--- src/rtl/riscv_pkg.sv ---
// -----------------------------------------------------------------------------
// riscv_pkg
// Shared definitions for the pipeline back end.
//   - F3_* : funct3 encodings of the integer load instructions
//   - wb_state_t : writeback stage state (idle / waiting for load data)
// -----------------------------------------------------------------------------
package riscv_pkg;

  localparam logic [2:0] F3_LB  = 3'b000;
  localparam logic [2:0] F3_LH  = 3'b001;
  localparam logic [2:0] F3_LW  = 3'b010;
  localparam logic [2:0] F3_LBU = 3'b100;
  localparam logic [2:0] F3_LHU = 3'b101;

  typedef enum logic {
    WB_IDLE      = 1'b0,
    WB_WAIT_LOAD = 1'b1
  } wb_state_t;

endpackage

--- src/rtl/writeback_stage_if.sv ---
// -----------------------------------------------------------------------------
// writeback_stage_if
// MEM -> WB retirement channel (valid/ready handshake plus instruction fields).
//   mem_valid      MEM presents an instruction
//   mem_ready      WB can accept; transfer = mem_valid & mem_ready
//   mem_rd_addr    destination register
//   mem_reg_write  instruction writes rd
//   mem_is_load    result comes from data memory
//   mem_funct3     load type
//   mem_addr_lo    byte offset of the load address
//   mem_alu_result result for non-load instructions
// master = MEM stage side, slave = writeback stage side.
// -----------------------------------------------------------------------------
interface writeback_stage_if;

  logic        mem_valid;
  logic        mem_ready;
  logic [4:0]  mem_rd_addr;
  logic        mem_reg_write;
  logic        mem_is_load;
  logic [2:0]  mem_funct3;
  logic [1:0]  mem_addr_lo;
  logic [31:0] mem_alu_result;

  modport master (
    output mem_valid, mem_rd_addr, mem_reg_write, mem_is_load,
           mem_funct3, mem_addr_lo, mem_alu_result,
    input  mem_ready
  );

  modport slave (
    input  mem_valid, mem_rd_addr, mem_reg_write, mem_is_load,
           mem_funct3, mem_addr_lo, mem_alu_result,
    output mem_ready
  );

endinterface

--- src/rtl/load_align.sv ---
// -----------------------------------------------------------------------------
// load_align
// Combinational load data alignment and sign/zero extension.
//   funct3  in  3   load type (LB/LH/LW/LBU/LHU)
//   addr_lo in  2   byte offset within the word
//   rdata   in  32  raw word-aligned data
//   data    out 32  aligned, extended result
//   err     out 1   misaligned access or unsupported funct3
// Kept free of pipeline state so a store-forwarding path can reuse it.
// -----------------------------------------------------------------------------
module load_align
  import riscv_pkg::*;
(
  input  logic [2:0]  funct3,
  input  logic [1:0]  addr_lo,
  input  logic [31:0] rdata,
  output logic [31:0] data,
  output logic        err
);

  logic [7:0]  byte_sel;
  logic [15:0] half_sel;

  always_comb begin
    // NOTE: every output gets a default first so no path through the case
    // leaves a value unassigned and infers a latch.
    data     = rdata;
    err      = 1'b0;
    byte_sel = rdata[{addr_lo, 3'b000} +: 8];
    half_sel = rdata[{addr_lo[1], 4'b0000} +: 16];

    case (funct3)
      F3_LB:  data = {{24{byte_sel[7]}}, byte_sel};
      F3_LBU: data = {24'd0, byte_sel};
      F3_LH: begin
        data = {{16{half_sel[15]}}, half_sel};
        err  = addr_lo[0];
      end
      F3_LHU: begin
        data = {16'd0, half_sel};
        err  = addr_lo[0];
      end
      F3_LW:  err = (addr_lo != 2'b00);
      default: err = 1'b1;
    endcase
  end

endmodule

--- src/rtl/writeback_stage.sv ---
// -----------------------------------------------------------------------------
// writeback_stage
// Final pipeline stage and sole driver of the register file write port.
//   clk, rst_n       clock / asynchronous active-low reset
//   mem              writeback_stage_if.slave, retirement channel from MEM
//   dmem_rvalid      load data valid (single-cycle pulse)
//   dmem_rdata       raw word-aligned load data
//   rd_addr/rd_data  register file write address / data (hold when we=0)
//   we               register file write enable, never set for x0
//   load_pending     a load is waiting for data memory
//   load_rd_addr     rd of the pending load, 0 otherwise
//   load_err         one-cycle pulse: load timeout, misalignment, bad funct3
// Non-loads write one cycle after transfer. Loads park in WB_WAIT_LOAD until
// dmem_rvalid (write one cycle later) or LOAD_TIMEOUT idle cycles elapse.
// LOAD_TIMEOUT must be >= 1.
// -----------------------------------------------------------------------------
module writeback_stage
  import riscv_pkg::*;
#(
  parameter int LOAD_TIMEOUT = 16
) (
  input  logic               clk,
  input  logic               rst_n,
  writeback_stage_if.slave   mem,
  input  logic               dmem_rvalid,
  input  logic [31:0]        dmem_rdata,
  output logic [4:0]         rd_addr,
  output logic [31:0]        rd_data,
  output logic               we,
  output logic               load_pending,
  output logic [4:0]         load_rd_addr,
  output logic               load_err
);

  localparam int                CNT_W    = $clog2(LOAD_TIMEOUT + 1);
  // Last counter value seen in WB_WAIT_LOAD before the timeout fires.
  localparam logic [CNT_W-1:0]  CNT_LAST = CNT_W'(LOAD_TIMEOUT - 1);

  wb_state_t         state_q, state_d;
  logic [CNT_W-1:0]  cnt_q, cnt_d;
  logic [4:0]        ld_rd_q, ld_rd_d;
  logic [2:0]        ld_f3_q, ld_f3_d;
  logic [1:0]        ld_lo_q, ld_lo_d;
  logic              ld_rw_q, ld_rw_d;
  logic              we_q, we_d;
  logic [4:0]        rd_addr_q, rd_addr_d;
  logic [31:0]       rd_data_q, rd_data_d;
  logic              load_err_q, load_err_d;
  logic              load_pending_q, load_pending_d;

  logic [31:0]       align_data;
  logic              align_err;

  load_align u_load_align (
    .funct3  (ld_f3_q),
    .addr_lo (ld_lo_q),
    .rdata   (dmem_rdata),
    .data    (align_data),
    .err     (align_err)
  );

  // Combinational decode of the state flop; reads 1 while reset holds IDLE.
  assign mem.mem_ready = (state_q == WB_IDLE);

  always_comb begin
    state_d    = state_q;
    cnt_d      = cnt_q;
    ld_rd_d    = ld_rd_q;
    ld_f3_d    = ld_f3_q;
    ld_lo_d    = ld_lo_q;
    ld_rw_d    = ld_rw_q;
    we_d       = 1'b0;
    rd_addr_d  = rd_addr_q;
    rd_data_d  = rd_data_q;
    load_err_d = 1'b0;

    case (state_q)
      WB_IDLE: begin
        // dmem_rvalid is deliberately ignored here: it can only be spurious.
        if (mem.mem_valid) begin
          if (mem.mem_is_load) begin
            state_d = WB_WAIT_LOAD;
            cnt_d   = '0;
            ld_rd_d = mem.mem_rd_addr;
            ld_f3_d = mem.mem_funct3;
            ld_lo_d = mem.mem_addr_lo;
            ld_rw_d = mem.mem_reg_write;
          end else if (mem.mem_reg_write && (mem.mem_rd_addr != 5'd0)) begin
            we_d      = 1'b1;
            rd_addr_d = mem.mem_rd_addr;
            rd_data_d = mem.mem_alu_result;
          end
        end
      end

      WB_WAIT_LOAD: begin
        // rvalid is tested before the counter so data arriving on the
        // expiry cycle still retires normally.
        if (dmem_rvalid) begin
          state_d = WB_IDLE;
          ld_rd_d = 5'd0;
          if (align_err) begin
            load_err_d = 1'b1;
          end else if (ld_rw_q && (ld_rd_q != 5'd0)) begin
            we_d      = 1'b1;
            rd_addr_d = ld_rd_q;
            rd_data_d = align_data;
          end
        end else if (cnt_q == CNT_LAST) begin
          state_d    = WB_IDLE;
          ld_rd_d    = 5'd0;
          load_err_d = 1'b1;
        end else begin
          cnt_d = cnt_q + 1'b1;
        end
      end

      default: state_d = WB_IDLE;
    endcase

    load_pending_d = (state_d == WB_WAIT_LOAD);
  end

  // NOTE: sequential state uses non-blocking assignments so every flop
  // samples its _d value from before the edge, independent of statement order.
  always_ff @(posedge clk or negedge rst_n) begin
    if (!rst_n) begin
      state_q        <= WB_IDLE;
      cnt_q          <= '0;
      ld_rd_q        <= 5'd0;
      ld_f3_q        <= 3'd0;
      ld_lo_q        <= 2'd0;
      ld_rw_q        <= 1'b0;
      we_q           <= 1'b0;
      rd_addr_q      <= 5'd0;
      rd_data_q      <= 32'd0;
      load_err_q     <= 1'b0;
      load_pending_q <= 1'b0;
    end else begin
      state_q        <= state_d;
      cnt_q          <= cnt_d;
      ld_rd_q        <= ld_rd_d;
      ld_f3_q        <= ld_f3_d;
      ld_lo_q        <= ld_lo_d;
      ld_rw_q        <= ld_rw_d;
      we_q           <= we_d;
      rd_addr_q      <= rd_addr_d;
      rd_data_q      <= rd_data_d;
      load_err_q     <= load_err_d;
      load_pending_q <= load_pending_d;
    end
  end

  assign we           = we_q;
  assign rd_addr      = rd_addr_q;
  assign rd_data      = rd_data_q;
  assign load_err     = load_err_q;
  assign load_pending = load_pending_q;
  // Cleared whenever the stage leaves WB_WAIT_LOAD, so it reads 0 when idle.
  assign load_rd_addr = ld_rd_q;

endmodule

--- src/flat_wrapper.sv ---
// flat-port wrapper written by rule: the top's interface ports become plain ports
module writeback_stage_flat import riscv_pkg::*;
#(
  parameter int LOAD_TIMEOUT = 16
)
  (clk, rst_n, dmem_rvalid, dmem_rdata, rd_addr, rd_data, we, load_pending, load_rd_addr, load_err, mem_mem_valid, mem_mem_rd_addr, mem_mem_reg_write, mem_mem_is_load, mem_mem_funct3, mem_mem_addr_lo, mem_mem_alu_result, mem_mem_ready);
  writeback_stage_if mem_i ();
  input  logic clk;
  input  logic rst_n;
  input  logic dmem_rvalid;
  input  logic [31:0] dmem_rdata;
  output logic [4:0] rd_addr;
  output logic [31:0] rd_data;
  output logic we;
  output logic load_pending;
  output logic [4:0] load_rd_addr;
  output logic load_err;
  input wire logic [$bits(mem_i.mem_valid)-1:0] mem_mem_valid;
  input wire logic [$bits(mem_i.mem_rd_addr)-1:0] mem_mem_rd_addr;
  input wire logic [$bits(mem_i.mem_reg_write)-1:0] mem_mem_reg_write;
  input wire logic [$bits(mem_i.mem_is_load)-1:0] mem_mem_is_load;
  input wire logic [$bits(mem_i.mem_funct3)-1:0] mem_mem_funct3;
  input wire logic [$bits(mem_i.mem_addr_lo)-1:0] mem_mem_addr_lo;
  input wire logic [$bits(mem_i.mem_alu_result)-1:0] mem_mem_alu_result;
  output wire logic [$bits(mem_i.mem_ready)-1:0] mem_mem_ready;
  assign mem_i.mem_valid = mem_mem_valid;
  assign mem_i.mem_rd_addr = mem_mem_rd_addr;
  assign mem_i.mem_reg_write = mem_mem_reg_write;
  assign mem_i.mem_is_load = mem_mem_is_load;
  assign mem_i.mem_funct3 = mem_mem_funct3;
  assign mem_i.mem_addr_lo = mem_mem_addr_lo;
  assign mem_i.mem_alu_result = mem_mem_alu_result;
  assign mem_mem_ready = mem_i.mem_ready;
  writeback_stage #(.LOAD_TIMEOUT(LOAD_TIMEOUT)) u_core (.clk(clk), .rst_n(rst_n), .mem(mem_i), .dmem_rvalid(dmem_rvalid), .dmem_rdata(dmem_rdata), .rd_addr(rd_addr), .rd_data(rd_data), .we(we), .load_pending(load_pending), .load_rd_addr(load_rd_addr), .load_err(load_err));
endmodule
--- config.mk ---
export PLATFORM = asap7
export DESIGN_NAME = writeback_stage_flat
export DESIGN_NICKNAME = d
export VERILOG_FILES = /design/src/rtl/riscv_pkg.sv /design/src/rtl/writeback_stage_if.sv /design/src/rtl/load_align.sv /design/src/rtl/writeback_stage.sv /design/src/flat_wrapper.sv
export SDC_FILE = /design/constraint.sdc
export NUM_CORES = 1
export LEC_CHECK = 0
export BUFFER_PORTS_ARGS = -buffer_cell BUFx4_ASAP7_75t_R
export CAP_MARGIN = 25
export CORE_MARGIN = 1
export CORE_UTILIZATION = 40
export CORNER = WC
export CTS_CLUSTER_SIZE = 20
export DETAILED_ROUTE_END_ITERATION = 6
export HOLD_SLACK_MARGIN = 6.0
export PLACE_DENSITY = 0.65
export SLEW_MARGIN = 0
export SYNTH_ARGS = -nofsm -noshare
export SYNTH_HDL_FRONTEND = slang
export SYNTH_SLANG_ARGS = --single-unit
--- constraint.sdc ---
# times in ps, capacitances in fF
create_clock -name clk -period 530 [get_ports clk]
set_input_delay 0 -clock clk [delete_from_list [all_inputs] [get_ports clk]]
set_output_delay 0 -clock clk [all_outputs]
set_load 1 [all_outputs]
==> summary.md <==
| Metric | Value |
|---|---|
| Sequential share of the synthesized area | `0.399` |
| Starting Density | `0.408` |
| Drt drc | `0` |
| Normalized max-slew margin | `0.450` |
| Clock Sinks | `56` |
| Sw frac | `0.345` |
| Skew-Pair Late Insertion Delay | `88 ps` |
| # rows | `42` |
| Number of synthesized register bits | `56` |
| Clock power share | `0.118` |
| Part of the power in registers | `0.359` |
| Hold_sp | `mem_mem_valid` |
| RSZ-0062 raised after global routing | `false` |
| Clock Skew | `7.43 ps` |
| # IOs | `126` |
| Largest net degree at the start of global routing | `44` |
| Area growth from synthesis to final layout | `51.2%` |
| Dpl hpwl | `1090 um` |
| Post-Syn Area | `53.2 sq um` |
| RePlAce Congestion | `0.570` |
| M3 routed wirelength | `727 um` |
| Final Hold Vio Count | `0` |
| Final ANT Viol Nets | `0` |
| Crit path from | `u_core.ld_lo_q[0]$_DFFE_PN0P_` |
| Ratio of cells with drive above 1 in the final layout | `0.479` |
| Simple logic cell fraction of the synthesized area | `0.158` |
| R2R Setup Slk | `28 ps` |
| Vias/cell | `6.45` |
| Hold EP | `u_core.cnt_q[1]$_DFFE_PN0P_` |
| Die Ht | `13.5 um` |
| Setup-failing EPs final | `0` |
| CTS tree | `built` |
| Internal Power | `292 uW` |
| Complex-gate fraction of the synthesized area | `0.330` |
| Peak Freq | `1990 MHz` |
| Placement Setup Slack | `75.6 ps` |
| Hold path depth | `3` |
| CP arrival | `562 ps` |
| Adder-Cell Fraction of Synth Area | `0` |
| Final Cell Area | `80.5 sq um` |
| Crit-path max FO | `18` |
| Worst setup SP type | `flip-flop` |
| Routed length on M2 | `508 um` |
| Via count | `5161` |
| Synth Instances | `408` |
| PD cells | `5560 nW/um^2` |
| Leak | `0.848 uW` |
| Die Wd | `13.5 um` |
| First-pass GRT wire length | `2330 um` |
| Comb power frac | `0.523` |
| Worst EP required | `590 ps` |
| Final wirelength | `1490 um` |
| Vias in the first global route | `5004` |
| Switching pwr | `155 uW` |
| Bufs on Longest Clock Path | `2` |
| Setup TNS | `0 ps` |
| Critical path endpoint category | `flip-flop` |
| DR iter-0 viols | `105` |
| Wirelength per Cell | `1.86 um` |
| Avg Cell Area, Syn | `0.130 sq um` |
| XOR/XNOR Fraction of Synth Area | `0.00301` |
| Critical R2R Capture | `u_core.rd_data[22]$_DFFE_PN0P_` |
| Clock Pin Slew Worst Setup and Hold Paths | `45 ps` |
| Total global routing overflow | `0` |
| Antenna Cells | `0` |
| Fin util | `0.617` |
| Peak VDD IR | `2.19 mV` |
| Crit Path Category | `flip-flop to flip-flop` |
| Max Cap Viol | `0` |
| Post-route clock period utilization | `0.948` |
| Worst reg-to-reg path cell count | `9` |
| Root buffer cell | `BUFx4` |
| Fin nets | `795` |
| FF-to-FF Start | `u_core.ld_lo_q[0]$_DFFE_PN0P_` |
| Placed Area | `70.0 sq um` |
| CTS buffer count | `5` |
| Die area | `183 sq um` |
| H-tree levels | `2` |
| Min Clock Period, post-route | `502 ps` |
| Final Slew Violations | `0` |
| Measured slew at the worst slew-check pin | `176 ps` |
| Largest family of logic cells by synthesized area | `compound AO/OA/AOI/OAI gates` |
| Setup ws final | `27.7 ps` |
| First-pass detailed-route iteration total | `4` |
| Placeable core area | `130 sq um` |
| WHS | `8.67 ps` |
| Port Buffers | `125` |
| Post-synth cell types | `29` |
| Wire length on M4 | `139 um` |
| Total track usage | `0.0990` |
| Status | `complete, no violations` |
| Synth Warn # | `1` |
| HP Class | `input port to flip-flop` |
==> worst max-delay path by stage <==
stage / depth (start not counted) / end / slack (ps)
final: 9 / u_core.rd_data[22]$_DFFE_PN0P_ / 28
after detailed placement: 6 / u_core.rd_data[0]$_DFFE_PN0P_ / 76
after floorplan: 6 / u_core.rd_data[13]$_DFFE_PN0P_ / 92
after global placement: 6 / u_core.rd_data[5]$_DFFE_PN0P_ / 81
after global routing: 9 / u_core.rd_data[22]$_DFFE_PN0P_ / 13
after CTS: 8 / u_core.rd_data[14]$_DFFE_PN0P_ / 31
==> layer usage <==
layer  part of all wire  GRT usage  up-vias
M6                    0          0        0
M7                    0          0        -
M1                    -          -     1956
M4                0.094     0.0254      107
M2                 0.34      0.213     2749
M3                 0.49      0.201      349
M5                0.074     0.0457        0
==> worst max-delay path, cell delays in order, from the launching register on <==
cell         delay (ps)
DFFASRHQNx1         130
AND4x1               58
OA21x2               38
AOI21x1              24
INVx3                45
BUFx6f               60
OAI21x1              26
BUFx2                35
OAI22x1              20
BUFx2                33
==> power by group through the flow <==
| stage | clock, uW | combinational (uW) | sequential [uW] |
|---|---|---|---|
| floorplan | 0 | 128 | 159 |
| global placement | 0 | 205 | 163 |
| detailed placement | 0 | 206 | 163 |
| CTS | 53.8 | 233 | 161 |
| global route | 56.2 | 246 | 163 |
| finish | 52.9 | 234 | 161 |
==> synth_stat cells (all sizes together) <==
| cell | number | area, sq um |
|---|---|---|
| OAI22 | 16 | 2.33 |
| XNOR2 | 1 | 0.160 |
| AOI221 | 1 | 0.204 |
| AOI21 | 22 | 2.57 |
| AND4 | 11 | 1.12 |
| OA21 | 18 | 1.84 |
| AND2 | 24 | 2.10 |
| TIEHI | 1 | 0.0437 |
| AO32 | 8 | 0.933 |
| BUF | 30 | 2.58 |
| AO221 | 8 | 1.17 |
| AO22 | 5 | 0.656 |
| NOR3 | 1 | 0.160 |
| DFFASRHQN | 56 | 21.2 |
| NOR2 | 7 | 0.612 |
| OR5 | 1 | 0.117 |
| OA211 | 14 | 1.63 |
| OR3 | 10 | 0.875 |
| AND3 | 9 | 0.787 |
| NAND2 | 24 | 2.10 |
| OAI21 | 25 | 2.92 |
| AO21 | 36 | 3.15 |
| AND5 | 1 | 0.117 |
| OR4 | 4 | 0.408 |
| AOI211 | 1 | 0.175 |
| INV | 74 | 3.25 |
==> flip-flops by register name, summed over array words and instances (netlist names) <==
signal	flops
u_core.rd_data	32
u_core.ld_lo_q	2
u_core.ld_rw_q	1
u_core.load_rd_addr	5
u_core.rd_addr	5
u_core.we	1
u_core.load_err	1
u_core.cnt_q	5
u_core.state_q	1
u_core.ld_f3_q	3
==> area by class of cell <==
class                   count  area, sq um
fillers                   728         49.9
flip-flops and latches     56         21.2
clock buffers               6        0.714
repair buffers            275         24.1
well taps                  84         2.45
clock inverters             2        0.160
multi-input cells         247         26.1
tie cells                  56         2.45
inverters                  74         3.30
==> kinds of logic after synthesis <==
kind of cell | Yosys count
compound gates | 154
xor+xnor | 1
buf+inv | 104
flops | 56
other cells | 1
simple gates | 92
==> cell usage in the layout (no fill, tap or decap), drive strengths merged <==
master	n
AND4	11
OR5	1
AOI221	1
AOI211	1
OR4	4
NOR3	1
DFFASRHQN	56
AOI21	22
OR3	10
OA211	14
BUF	281
XNOR2	1
AO32	8
NOR2	7
NAND2	24
OAI21	25
INV	76
AND5	1
OA21	18
OAI22	16
AO21	36
AND3	9
AO221	8
AO22	5
AND2	24
TIEHI	56
==> timing repair <==
action                     CTS  global route
setup endpoints to repair    0             0
hold buffers               131             0
hold endpoints to repair    93             0
setup buffers                0             0
==> through the flow <==
step / power, uW / cells
after floorplan: 287 / 463
after global placement: 368 / 661
after detailed placement: 370 / 661
after CTS: 448 / 800
after global routing: 465 / 800
final: 448 / 800
(Power assumes the default switching activity.)
